--- config.mk ---
export PLATFORM = ihp-sg13g2
export DESIGN_NAME = bin_to_bcd_seq
export DESIGN_NICKNAME = d
export VERILOG_FILES = /design/src/rtl/bin_to_bcd_seq.sv
export SDC_FILE = /design/constraint.sdc
export NUM_CORES = 1
export LEC_CHECK = 0
export ABC_AREA = 1
export BUFFER_PORTS_ARGS = -buffer_cell sg13g2_buf_1
export CAP_MARGIN = 20
export CORE_MARGIN = 20
export CORE_UTILIZATION = 51
export CTS_BUF_LIST = sg13g2_buf_16
export DETAILED_ROUTE_END_ITERATION = 7
export GPL_ROUTABILITY_DRIVEN = 0
export MAX_ROUTING_LAYER = Metal4
export PLACE_DENSITY = 0.77
export SYNTH_ARGS = -nofsm -noshare
export SYNTH_HDL_FRONTEND = slang
export SYNTH_SLANG_ARGS = --single-unit
--- constraint.sdc ---
create_clock -name clk -period 0.9 [get_ports clk]
set_input_delay 0.18 -clock clk [delete_from_list [all_inputs] [get_ports clk]]
set_output_delay 0.18 -clock clk [all_outputs]
set_load 0.02 [all_outputs]
--- src/rtl/bin_to_bcd_seq.sv ---
// bin_to_bcd_seq: sequential double-dabble binary to packed BCD converter.
// One BCD iteration per clock, start/out_valid/out_ack handshake.
//
// Ports:
//   clk         in   rising-edge clock
//   reset_n     in   asynchronous active-low reset
//   start       in   conversion request (IDLE, or DONE with out_ack)
//   binary      in   operand, captured when start is accepted
//   is_signed   in   two's-complement operand (only when SIGNED_EN=1)
//   busy        out  conversion in progress
//   out_valid   out  result held until out_ack
//   out_ack     in   consumer takes the result
//   bcd         out  packed BCD, digit 0 in bits [3:0]
//   negative    out  operand was negative
//   num_digits  out  most significant nonzero digit index + 1 (min 1)
module bin_to_bcd_seq #(
  parameter int BIN_W     = 12,
  parameter int DIGITS    = 4,
  parameter int SIGNED_EN = 0
) (
  input  logic                         clk,
  input  logic                         reset_n,
  input  logic                         start,
  input  logic [BIN_W-1:0]             binary,
  input  logic                         is_signed,
  output logic                         busy,
  output logic                         out_valid,
  input  logic                         out_ack,
  output logic [4*DIGITS-1:0]          bcd,
  output logic                         negative,
  output logic [$clog2(DIGITS+1)-1:0]  num_digits
);

  localparam int BCD_W = 4 * DIGITS;
  localparam int FW    = BCD_W + BIN_W;
  localparam int CW    = $clog2(BIN_W + 1);
  localparam int NDW   = $clog2(DIGITS + 1);

  // Largest magnitude must fit in DIGITS decimal digits.
  function automatic bit range_ok();
    longint unsigned p;
    longint unsigned m;
    p = 64'd1;
    for (int i = 0; i < DIGITS && i < 19; i++)
      p = p * 64'd10;
    if (SIGNED_EN != 0)
      m = 64'd1 << (BIN_W - 1);
    else
      m = (64'd1 << BIN_W) - 64'd1;
    return (DIGITS >= 19) || (p > m);
  endfunction

  localparam bit RANGE_OK = range_ok();

  if (BIN_W < 2) begin : g_bad_width
    $error("bin_to_bcd_seq: BIN_W must be >= 2");
  end

  if (!RANGE_OK) begin : g_bad_range
    $error("bin_to_bcd_seq: DIGITS too small for BIN_W");
  end

  localparam logic [1:0] S_IDLE  = 2'd0;
  localparam logic [1:0] S_SHIFT = 2'd1;
  localparam logic [1:0] S_DONE  = 2'd2;

  logic [1:0]       state;
  logic [FW-1:0]    field;
  logic [CW-1:0]    cnt;
  logic             neg_r;

  logic             accept;
  logic             load_neg;
  logic [BIN_W-1:0] load_mag;
  logic [FW-1:0]    adj;
  logic [FW-1:0]    shifted;
  logic [BCD_W-1:0] fin_bcd;
  logic [NDW-1:0]   fin_nd;

  assign busy = (state == S_SHIFT);

  assign accept = start &&
    ((state == S_IDLE) || ((state == S_DONE) && out_ack));

  // Negating the most negative value yields 2^(BIN_W-1),
  // which still fits as an unsigned BIN_W-bit magnitude.
  assign load_neg = (SIGNED_EN != 0) && is_signed &&
                    binary[BIN_W-1];
  assign load_mag = load_neg ? (~binary + BIN_W'(1)) : binary;

  // Add-3 on the pre-shift digits, then shift as one update.
  always_comb begin
    adj = field;
    for (int i = 0; i < DIGITS; i++) begin
      if (field[BIN_W+4*i +: 4] >= 4'd5)
        adj[BIN_W+4*i +: 4] = field[BIN_W+4*i +: 4] + 4'd3;
    end
    shifted = adj << 1;
  end

  assign fin_bcd = shifted[FW-1:BIN_W];

  always_comb begin
    fin_nd = NDW'(1);
    for (int i = 0; i < DIGITS; i++) begin
      if (fin_bcd[4*i +: 4] != 4'd0)
        fin_nd = NDW'(i + 1);
    end
  end

  always_ff @(posedge clk or negedge reset_n) begin
    if (!reset_n) begin
      state      <= S_IDLE;
      field      <= '0;
      cnt        <= '0;
      neg_r      <= 1'b0;
      out_valid  <= 1'b0;
      bcd        <= '0;
      negative   <= 1'b0;
      num_digits <= '0;
    end else begin
      case (state)
        S_IDLE: begin
          if (accept) begin
            field <= {{BCD_W{1'b0}}, load_mag};
            neg_r <= load_neg;
            cnt   <= CW'(BIN_W);
            state <= S_SHIFT;
          end
        end
        S_SHIFT: begin
          field <= shifted;
          cnt   <= cnt - CW'(1);
          if (cnt == CW'(1)) begin
            bcd        <= fin_bcd;
            negative   <= neg_r;
            num_digits <= fin_nd;
            out_valid  <= 1'b1;
            state      <= S_DONE;
          end
        end
        S_DONE: begin
          if (out_ack) begin
            out_valid <= 1'b0;
            if (start) begin
              field <= {{BCD_W{1'b0}}, load_mag};
              neg_r <= load_neg;
              cnt   <= CW'(BIN_W);
              state <= S_SHIFT;
            end else begin
              state <= S_IDLE;
            end
          end
        end
        default: state <= S_IDLE;
      endcase
    end
  end

endmodule

==> results of run 1 <==
[synth_stat cells, types with 5 or more instances]
cell type | count | area [sq um]
nor2_1 | 31 | 225
dfrbpq_1 | 54 | 2650
nand2b_1 | 5 | 45.4
buf_1 | 5 | 36.3
mux2_1 | 7 | 127
a22oi_1 | 8 | 86.8
nand3_1 | 7 | 63.5
nand2_1 | 42 | 305
o21ai_1 | 32 | 290
a21oi_1 | 20 | 181
inv_1 | 32 | 174
nor3_1 | 5 | 45.4
nor2b_1 | 7 | 63.5
xnor2_1 | 8 | 116
[placed cells by master, fill, tap and decap left out]
master,instances
buf_1,94
dfrbpq_1,50
inv_1,35
o21ai_1,32
nand2_1,31
nor2_1,18
nor2_2,17
buf_16,17
buf_8,15
buf_2,12
nand2_2,11
a21oi_1,11
a21oi_2,9
a22oi_1,8
xnor2_1,8
nand3_1,7
mux2_1,7
nor2b_1,5
nand2b_1,4
nor3_1,4
dfrbpq_2,4
inv_4,3
nor2b_2,3
inv_8,2
inv_2,2
nor3_2,1
nand4_1,1
a21o_1,1
nand2b_2,1
or2_1,1
tielo,1
[state kept, by name (all words and copies together) (netlist names)]
signal      count
bcd            16
cnt             4
field          28
num_digits      3
out_valid       1
state           2
[logic make-up after synthesis]
group / count (synthesis) / share of synthesized area, %
simple gates: 104 / 17.8
compound gates: 61 / 12.3
flops: 54 / 57.1
buf+inv: 45 / 7.36
xor+xnor: 8 / 2.51
mux: 7 / 2.74
other cells: 1 / 0.157
[report_power, final]
part / internal [mW] / switching (mW) / total, mW
Combinational: 2.55 / 2.71 / 5.26
Sequential: 4.84 / 0.394 / 5.23
Clock: 1.48 / 0.710 / 2.19
[layer usage]
metal	share of wire, %	vias to the layer above	track usage, %
Metal5	0	-	-
Metal4	4.3	0	0.288
Metal3	38	73	10.2
Metal2	58	1103	19.4
Metal1	-	1207	-
[worst register-to-register path, stage delays in order, from the launching register on]
cell      delay, ps
dfrbpq_1        180
inv_2            40
nand4_1         180
nor2_2          100
buf_2            90
nand3_1         100
nor2b_2         130
buf_1           110
a21oi_2          30
[area by class of cell]
type                            count  area share, %
Inverter                           35           3.55
Clock buffer                        9           6.14
Multi-Input combinational cell    180           27.0
Clock inverter                      7          0.573
Sequential cell                    54           39.9
Timing Repair Buffer              129           22.7
Tie cell                            1          0.109
[per-stage QoR]
| stage | power, mW | std cells |
|---|---|---|
| 2_1_floorplan | 7.48 | 280 |
| 3_3_place_gp | 8.68 | 385 |
| 3_5_place_dp | 8.88 | 387 |
| 4_1_cts | 11.5 | 410 |
| 5_1_grt | 13.3 | 415 |
| 6_report | 12.7 | 415 |
[how the worst max path moves through the flow]
stage                                           end                   from
after detailed placement        bcd[14]$_DFFE_PN0P_     cnt[2]$_DFFE_PN0P_
after global placement        field[10]$_DFFE_PN0P_   state[0]$_DFFE_PN0P_
after CTS                 num_digits[0]$_DFFE_PN0P_     cnt[1]$_DFFE_PN0P_
after floorplan                  cnt[3]$_DFFE_PN0P_   state[0]$_DFFE_PN0P_
after global routing      num_digits[1]$_DFFE_PN0P_  field[16]$_DFFE_PN0P_
final                     num_digits[2]$_DFFE_PN0P_     cnt[3]$_DFFE_PN0P_
[repair_timing]
| action | in CTS | in global routing |
|---|---|---|
| endpoints found under the setup margin | 55 | 55 |
| pin swaps | 6 | 11 |
| hold endpoints to repair | 0 | 0 |
| resized for setup | 42 | 63 |
| setup buffers | 8 | 10 |
==> run_results.csv, run 1 <==
group,metric,value,unit
sta,tightest_slew,221,ps
power,p_per_area,1910,nW/um^2
logic_synthesis,ys_warn_count,1,
clock_tree,clock-root-buffer,"buf_16",
worst_setup_path,critPathMaxStageDelay,180,ps
worst_setup_path,crit_buf_inv,3,
placement,dp_hpwl,6.58,mm
layout,num-nets-final,427,
clock_tree,clockBufferDepth,2,
detailed_routing,drtPass1Iterations,4,
logic_synthesis,ys_seq_area_share,57.1,%
sta,drv_fanout,0,
floorplanning,tap_cells,0,
layout,final_util,77.1,%
sta,min_period_over_period,121,%
floorplanning,dieWidth,135,um
worst_setup_path,cp_cell_sequence,"inv_2, nand4_1, nor2_2, buf_2, nand3_1, nor2b_2, buf_1, a21oi_2",
sta,hold_violations,0,
clock_tree,postCtsHoldBufs,0,
run_status,status,"finished, violations left",
logic_synthesis,ys_seq_elements,54,
min_path,holdPathEnd,"field[0]$_DFFE_PN0P_",
placement,placed_cell_area,5450,sq um
job,max-cap-violations,0,
detailed_routing,metal2_length,5.99,mm
sta,relSlewSlack,91.2,%
sta,holdWs,182,ps
detailed_routing,wl,10.4,mm
logic_synthesis,syn_inst,280,
worst_setup_path,r2r_end,"num_digits[2]$_DFFE_PN0P_",
worst_setup_path,reg2regPathDepth,8,
sta,fmax,916,MHz
worst_setup_path,cp.arrival,1130,ps
sta,final.min_clock_period,1090,ps
run_status,failed_checks,"setup timing",
logic_synthesis,syn_avg_cell_area,16.5,sq um
clock_tree,clock_sink_count,54,
floorplanning,core-area,8620,sq um
min_path,hold_class,"in -> reg",
worst_setup_path,reg2reg_from,"cnt[3]$_DFFE_PN0P_",
worst_setup_path,required,940,ps
worst_setup_path,crit_family,"simple AND/OR/NAND/NOR gates",
floorplanning,rows,24,
layout,drive_gt1_share,23.4,%
detailed_routing,drc,0,
clock_tree,ctsHtreeMaxLevel,3,
global_route,grt_pass1_wl,14.8,mm
clock_tree,clk_latency,160,ps
detailed_routing,vias,2383,
detailed_routing,via_per_inst,5.74,
sta,fin_tns_setup,-6120,ps
logic_synthesis,syn_nets,297,
global_route,grtUsageTotal,10.0,%
worst_setup_path,reg2reg_slack,-190,ps
layout,antennaDiodeCount,0,
floorplanning,die_h,135,um
floorplanning,die_area,18300,sq um
detailed_routing,wl_metal3,3.97,mm
global_route,antenna_found_initial,0,
layout,regArea,2650,sq um
detailed_routing,ant_nets,0,
global_route,grt_pass1_vias,2342,
sta,setup_slack,-192,ps
logic_synthesis,syn_area,4630,sq um
detailed_routing,dr.first_iter.drc_count,162,
detailed_routing,route.metal4.wl,443,um
detailed_routing,wire_per_inst,25.1,um
min_path,worstHoldStart,"binary[0]",
placement,place_ws,-551,ps
floorplanning,io-pin-count,39,
layout,multi_input_area,1790,sq um
power,peakVddDrop,19.0,mV
sta,setup_violations,54,
worst_setup_path,critical_path_peak_fanout,3,
clock_tree,cts.clk_slew.worst_paths,30,ps
layout,fill_cells,331,
placement,portBuffers,36,
worst_setup_path,endpoint_kind,"flip-flop",
global_route,globalRoute.totalOverflow,0,
worst_setup_path,critPathLaunchType,"flip-flop",
logic_synthesis,synth_flop_cell,"dfrbpq_1",
clock_tree,tritoncts,"built",
logic_synthesis,ys_types,26,
sta,fin_skew,2.80,ps
layout,syn_to_final_growth,43.4,%
global_route,grt_max_degree,9,
worst_setup_path,crit_cells,8,
min_path,worstHoldPathCells,3,
worst_setup_path,slowest_stage,"dfrbpq_1",
power,leakagePower,192,nW
floorplanning,start_util,53.7,%
clock_tree,cts_inserted_buffers,9,
layout,design_area,6640,sq um
sta,maxSlewViolCount,0,
sta,rsz0062_at_grt,"true",
worst_setup_path,worstSetupPathType,"reg -> reg",
Power figures use the tool's default switching activity.
==> run 2: changes to the inputs <==
--- a/config.mk
+++ b/config.mk
@@ -18,3 +18,4 @@
 export SYNTH_ARGS = -nofsm -noshare
 export SYNTH_HDL_FRONTEND = slang
 export SYNTH_SLANG_ARGS = --single-unit
+export TNS_END_PERCENT = 50
==> run 2 against run 1 <==
  * The flow still finishes with violations (setup timing)
  * Via count down 1.3%
  * Register-to-register slack lost 20 ps
  * Design area fell by 0.76%
  * Clock skew decreased by 0.79 ps
  * Count of clock-buffer cells in the layout is the same
  * Setup slack got worse by 18 ps
  * Wire length decreased by 3.8%
  * Sequential share of layout area rose by 0.28 points
  * Combinational power is 4% lower
  * Cell count increased by 0.72%
  * Critical path type unchanged
  * Critical endpoint is now num_digits[1]$_DFFE_PN0P_
  * Highest routed layer unchanged
==> run_results.csv, run 2 (synthesized netlist as in run 1, its figures left out) <==
group,metric,value,unit
floorplanning,tap_cells,0,
worst_setup_path,reg2regPathDepth,8,
sta,hold_violations,0,
detailed_routing,vias,2353,
placement,portBuffers,36,
detailed_routing,dr.first_iter.drc_count,142,
global_route,globalRoute.totalOverflow,0,
detailed_routing,drc,0,
worst_setup_path,endpoint_kind,"flip-flop",
min_path,hold_class,"in -> reg",
clock_tree,ctsHtreeMaxLevel,3,
clock_tree,tritoncts,"built",
worst_setup_path,required,940,ps
global_route,antenna_found_initial,0,
detailed_routing,via_per_inst,5.63,
sta,fmax,901,MHz
global_route,grt_max_degree,9,
worst_setup_path,critPathMaxStageDelay,200,ps
layout,syn_to_final_growth,42.3,%
min_path,worstHoldStart,"binary[0]",
floorplanning,die_h,135,um
clock_tree,clockBufferDepth,2,
power,swShare,29.8,%
clock_tree,cts.clk_slew.worst_paths,20,ps
worst_setup_path,critical_path_peak_fanout,3,
sta,min_period_over_period,123,%
worst_setup_path,crit_buf_inv,2,
worst_setup_path,crit_top_cell,"nand2_1",
clock_tree,clock-root-buffer,"buf_16",
layout,largest_reg_flops,28,
layout,layout_common_cells,"buf_1, dfrbpq_1, inv_1",
placement,placed_cell_area,5450,sq um
worst_setup_path,reg2reg_slack,-210,ps
worst_setup_path,reg2reg_from,"cnt[2]$_DFFE_PN0P_",
power,clock_power_share,17.5,%
clock_tree,cts_inserted_buffers,9,
power,p_int,8.76,mW
job,max-cap-violations,0,
sta,setup_slack,-210,ps
layout,mostFrequentLayoutCell,"buf_1",
floorplanning,dieWidth,135,um
layout,drive_gt1_share,21.8,%
clock_tree,clk_latency,160,ps
worst_setup_path,crit_family,"simple AND/OR/NAND/NOR gates",
global_route,grt_pass1_wl,14.5,mm
layout,design_area,6590,sq um
layout,top_regs,"field: 28 flops, bcd: 16 flops, cnt: 4 flops",
global_route,grt_pass1_vias,2319,
worst_setup_path,worstSetupPathType,"reg -> reg",
floorplanning,die_area,18300,sq um
floorplanning,core-area,8620,sq um
power,p_per_area,1890,nW/um^2
floorplanning,start_util,53.7,%
worst_setup_path,cp_cell_sequence,"inv_4, nand4_1, nor2_2, buf_2, nand3_1, nor2b_2, nand2_1, nand2_1",
sta,maxSlewViolCount,0,
layout,antennaDiodeCount,0,
detailed_routing,wl,10.0,mm
power,leakagePower,195,nW
detailed_routing,drtPass1Iterations,4,
placement,dp_hpwl,6.58,mm
floorplanning,rows,24,
clock_tree,clock_sink_count,54,
floorplanning,io-pin-count,39,
global_route,grtUsageTotal,9.81,%
sta,setup_violations,50,
power,combinationalPowerShare,40.6,%
sta,relSlewSlack,91.6,%
worst_setup_path,critPathLaunchType,"flip-flop",
power,switchingPower,3.72,mW
worst_setup_path,slowest_stage,"dfrbpq_2",
power,peakVddDrop,42.4,mV
worst_setup_path,r2r_end,"num_digits[1]$_DFFE_PN0P_",
min_path,holdPathEnd,"field[0]$_DFFE_PN0P_",
worst_setup_path,cp.arrival,1150,ps
sta,rsz0062_at_grt,"true",
layout,num-nets-final,430,
detailed_routing,ant_nets,0,
sta,drv_fanout,0,
placement,place_ws,-551,ps
power,seq_power_share,41.9,%
sta,holdWs,179,ps
layout,regMostFlops,"field",
sta,tightest_slew,211,ps
sta,final.min_clock_period,1110,ps
sta,fin_skew,2.02,ps
min_path,worstHoldPathCells,3,
run_status,failed_checks,"setup timing",
run_status,status,"finished, violations left",
detailed_routing,wire_per_inst,23.9,um
[run 2: cell count changes in the layout (fill, tap and decap cells not counted), sizes merged]
cell / change
buf: +3
[run 2: worst register-to-register path, stage delays in order, from the launching register on]
cell and delay [ps]:
dfrbpq_2 200, inv_4 30, nand4_1 160, nor2_2 110, buf_2 100, nand3_1 100, nor2b_2 140, nand2_1 90
nand2_1 60
[run 2: timing repair]
action	in CTS	in global routing
setup endpoints to repair	55	55
setup buffers	7	10
pin swaps	5	13
hold buffers	0	0
resized for setup	35	64
[run 2: cell type report]
| cell class | instances | area (sq um) |
|---|---|---|
| sequential | 54 | 2650 |
| fill | 330 | 2030 |
| multi-input combinational | 180 | 1770 |
| timing repair buffer | 132 | 1480 |
| clock buffer | 9 | 408 |
| inverter | 35 | 243 |
| clock inverter | 7 | 38.1 |
| tie | 1 | 7.26 |
[run 2: layer usage]
layer   GRT usage (%)  wire [um]
Metal2           18.7       5630
Metal3           10.3       3980
Metal4          0.340        403
Metal5              -          0
[run 2: worst max path at each step]
stage	startpoint	end	slack [ps]	cells after the start
floorplan	state[0]$_DFFE_PN0P_	cnt[3]$_DFFE_PN0P_	-50	9
global placement	state[0]$_DFFE_PN0P_	field[10]$_DFFE_PN0P_	-110	7
detailed placement	cnt[2]$_DFFE_PN0P_	bcd[14]$_DFFE_PN0P_	-550	9
CTS	cnt[1]$_DFFE_PN0P_	num_digits[0]$_DFFE_PN0P_	-170	8
global route	cnt[2]$_DFFE_PN0P_	num_digits[1]$_DFFE_PN0P_	-320	8
finish	cnt[2]$_DFFE_PN0P_	num_digits[1]$_DFFE_PN0P_	-210	8
[run 2: power by group through the flow]
stage	Sequential (mW)	Combinational (mW)	Clock, mW
6_report	5.23	5.07	2.18
4_1_cts	5.18	3.96	2.21
5_1_grt	5.30	5.53	2.29
3_5_place_dp	5.19	3.69	0
3_3_place_gp	5.16	3.52	0
2_1_floorplan	5.40	2.07	0
[run 2: stage by stage]
| step | instances | total power [mW] | utilization (%) | TNS, ps |
|---|---|---|---|---|
| 5_1_grt | 418 | 13.1 | 76.5 | -6780 |
| 3_5_place_dp | 387 | 8.88 | 63.3 | -11010 |
| 4_1_cts | 409 | 11.3 | 71.3 | -5630 |
| 3_3_place_gp | 385 | 8.68 | 63.1 | -3140 |
| 2_1_floorplan | 280 | 7.48 | - | -104 |
| 6_report | 418 | 12.5 | 76.5 | -3960 |
==> run 3: changes to the inputs <==
--- a/config.mk
+++ b/config.mk
@@ -5,7 +5,6 @@
 export SDC_FILE = /design/constraint.sdc
 export NUM_CORES = 1
 export LEC_CHECK = 0
-export ABC_AREA = 1
 export BUFFER_PORTS_ARGS = -buffer_cell sg13g2_buf_1
 export CAP_MARGIN = 20
 export CORE_MARGIN = 20
@@ -13,8 +12,10 @@
 export CTS_BUF_LIST = sg13g2_buf_16
 export DETAILED_ROUTE_END_ITERATION = 7
 export GPL_ROUTABILITY_DRIVEN = 0
+export GPL_TIMING_DRIVEN = 0
 export MAX_ROUTING_LAYER = Metal4
 export PLACE_DENSITY = 0.77
+export SETUP_SLACK_MARGIN = 0.5
 export SYNTH_ARGS = -nofsm -noshare
 export SYNTH_HDL_FRONTEND = slang
 export SYNTH_SLANG_ARGS = --single-unit
==> run 3 against run 2 <==
  * Non-clock buffer count shrank 17
  * Register-to-register slack lost 50 ps
  * Setup slack worse by 49 ps
  * Flip-flop and latch count unchanged
  * Cell count down 5.7%
  * Wire length grew 34%
  * Critical endpoint is now bcd[8]$_DFFE_PN0P_
  * Largest cell class unchanged
  * Sequential share of layout area is 3.1 points lower
  * Die area grew 1.6%
  * Highest routed layer unchanged
  * Critical path depth stayed put
  * Synthesized area grew 2.4%
  * Via count is 15% higher
  * The run still ends with setup timing unresolved
  * Synthesized cell count increased by 0.71%
==> run_results.csv, run 3 <==
group,metric,value,unit
run_status,status,"finished, violations left",
run_status,failed_checks,"setup timing",
worst_setup_path,cp.arrival,1180,ps
logic_synthesis,synth_common_cells,"dfrbpq_1, o21ai_1, nand2_1, a21oi_1, nor2_1",
floorplanning,rows,24,
logic_synthesis,syn_area,4740,sq um
job,max-cap-violations,0,
clock_tree,ctsHtreeMaxLevel,3,
clock_tree,clockBufferDepth,2,
detailed_routing,drc,0,
power,peakVddDrop,20.3,mV
layout,regMostFlops,"field",
sta,tightest_slew,222,ps
layout,fin_cells,394,
logic_synthesis,syn_avg_cell_area,16.8,sq um
logic_synthesis,synth_top_cell_by_area,"dfrbpq_1",
logic_synthesis,syn_nets,299,
layout,top_regs,"field: 28 flops, bcd: 16 flops, cnt: 4 flops",
sta,drv_fanout,0,
sta,setup_slack,-258,ps
layout,mostFrequentLayoutCell,"o21ai_1",
sta,hold_violations,0,
layout,drive_gt1_share,31.7,%
worst_setup_path,critPathLaunchType,"flip-flop",
placement,dp.cells,345,
logic_synthesis,ys_seq_elements,54,
floorplanning,io-pin-count,39,
min_path,hold_class,"in -> reg",
global_route,grt_pass1_wl,17.9,mm
sta,holdWs,214,ps
global_route,grt_pass1_vias,2504,
floorplanning,start_util,54.4,%
sta,final.min_clock_period,1160,ps
logic_synthesis,yosysTopAreaCellShare,55.8,%
detailed_routing,wl,13.4,mm
power,switchingPower,3.67,mW
power,p_per_area,1750,nW/um^2
floorplanning,core-area,8710,sq um
power,clock_power_share,17.6,%
power,combinationalPowerShare,41.0,%
clock_tree,clock-root-buffer,"buf_16",
detailed_routing,drtPass1Iterations,4,
power,swShare,29.1,%
layout,antennaDiodeCount,0,
clock_tree,postCtsHoldBufs,0,
placement,portBuffers,36,
sta,fmax,863,MHz
floorplanning,die_area,18600,sq um
power,seq_power_share,41.4,%
logic_synthesis,synth_most_common_cell,"dfrbpq_1",
power,p_int,8.94,mW
floorplanning,die_h,136,um
logic_synthesis,ys_types,28,
detailed_routing,wire_per_inst,34.1,um
sta,fin_tns_setup,-9620,ps
worst_setup_path,worstSetupPathType,"reg -> reg",
detailed_routing,vias,2707,
detailed_routing,ant_nets,0,
worst_setup_path,endpoint_kind,"flip-flop",
detailed_routing,via_per_inst,6.87,
placement,dp_hpwl,6.77,mm
power,leakagePower,188,nW
sta,relSlewSlack,91.2,%
placement,place_ws,-507,ps
sta,min_period_over_period,129,%
layout,layout_common_cells,"o21ai_1, buf_1, dfrbpq_1",
sta,fin_skew,3.88,ps
logic_synthesis,syn_inst,282,
clock_tree,clk_latency,170,ps
clock_tree,cts_inserted_buffers,9,
logic_synthesis,synth_flop_cell,"dfrbpq_1",
logic_synthesis,synth_area_leaders,"dfrbpq_1, o21ai_1, nand2_1, mux2_1, a21oi_1",
power,total_power,12.6,mW
logic_synthesis,ys_warn_count,1,
floorplanning,dieWidth,136,um
global_route,antenna_found_initial,0,
layout,num-nets-final,406,
detailed_routing,dr.first_iter.drc_count,322,
global_route,grtUsageTotal,12.5,%
worst_setup_path,required,930,ps
clock_tree,tritoncts,"built",
clock_tree,clock_sink_count,54,
sta,setup_violations,55,
layout,syn_to_final_growth,52.2,%
sta,maxSlewViolCount,0,
global_route,globalRoute.totalOverflow,0,
sta,rsz0062_at_grt,"true",
clock_tree,cts.clk_slew.worst_paths,30,ps
floorplanning,tap_cells,0,
worst_setup_path,critical_path_peak_fanout,8,
logic_synthesis,ys_seq_area_share,55.8,%
global_route,grt_max_degree,9,
layout,largest_reg_flops,28,
run 3: cell count changes after synthesis, sizes merged, moves of 3 or more:
cell,delta
nor3,+6
buf,+9
o21ai,+14
nand3,-3
inv,-19
nor2b,-4
mux2,+6
xnor2,-4
a22oi,+3
nor2,-15
run 3: path summary, 6_finish.rpt:
| path | from | end | slack [ps] | cells past startpoint |
|---|---|---|---|---|
| max | state[1]$_DFFE_PN0P_ | bcd[8]$_DFFE_PN0P_ | -260 | 8 |
| min | binary[0] | field[0]$_DFFE_PN0P_ | 210 | 3 |
| max reg2reg | state[1]$_DFFE_PN0P_ | bcd[8]$_DFFE_PN0P_ | -260 | 8 |
| min reg2reg | field[7]$_DFFE_PN0P_ | field[7]$_DFFE_PN0P_ | 280 | 2 |
| max in group asynchronous | reset_n | bcd[11]$_DFFE_PN0P_ | 490 | 3 |
| min in group asynchronous | reset_n | field[21]$_DFFE_PN0P_ | 300 | 2 |
run 3: critical path: stages, from the launching register on:
cell and delay, ps:
dfrbpq_2 180, nand2b_2 140, inv_4 60, buf_16 70, nand3_1 140, buf_8 130
buf_2 90, buf_8 90, o21ai_1 110
run 3: logic make-up (layout without fill, tap and decap cells):
group / Yosys count / after routing / synth area share [%]
AOI/OAI and AO/OA: 78 / 78 / 15.5
xor gates and xnor gates: 5 / 5 / 1.53
buffers and inverters: 35 / 147 / 5.51
DFF: 54 / 54 / 55.8
muxes: 13 / 13 / 4.98
other: 1 / 1 / 0.153
and+or+nand+nor: 96 / 96 / 16.5
run 3: area by class of cell:
cell class / count / area (sq um)
Tie cell: 1 / 7.26
Fill cell: 256 / 1490
Inverter: 16 / 92.5
Buffer: 19 / 396
Sequential cell: 54 / 2680
Timing Repair Buffer: 96 / 1650
Multi-Input combinational cell: 192 / 1950
Clock inverter: 7 / 38.1
Clock buffer: 9 / 408
run 3: what timing repair did:
| action | 4_1_cts | 5_1_grt |
|---|---|---|
| pin swaps | 28 | 20 |
| endpoints found under the setup margin | 129 | 77 |
| gates resized for setup | 152 | 20 |
| setup buffers | 21 | 12 |
run 3: metrics by stage:
step,utilization (%),cell area [sq um]
2_1_floorplan,-,4890
3_3_place_gp,59.2,5150
3_5_place_dp,61.4,5350
4_1_cts,80.2,6980
5_1_grt,82.9,7220
6_report,82.9,7220
run 3: layer usage:
| metal | global-route usage (%) | wire [um] | vias to the layer above |
|---|---|---|---|
| Metal5 | - | 0 | - |
| Metal4 | 0.412 | 1200 | 0 |
| Metal3 | 12.2 | 5160 | 178 |
| Metal2 | 24.8 | 7060 | 1308 |
| Metal1 | - | - | 1221 |
run 3: power groups by stage:
stage	clock, mW	combinational [mW]	sequential (mW)
final	2.22	5.17	5.23
after global routing	2.30	5.43	5.28
after CTS	2.21	4.56	5.14
after detailed placement	0	3.02	5.05
after global placement	0	2.82	5.01
after floorplan	0	2.01	5.16
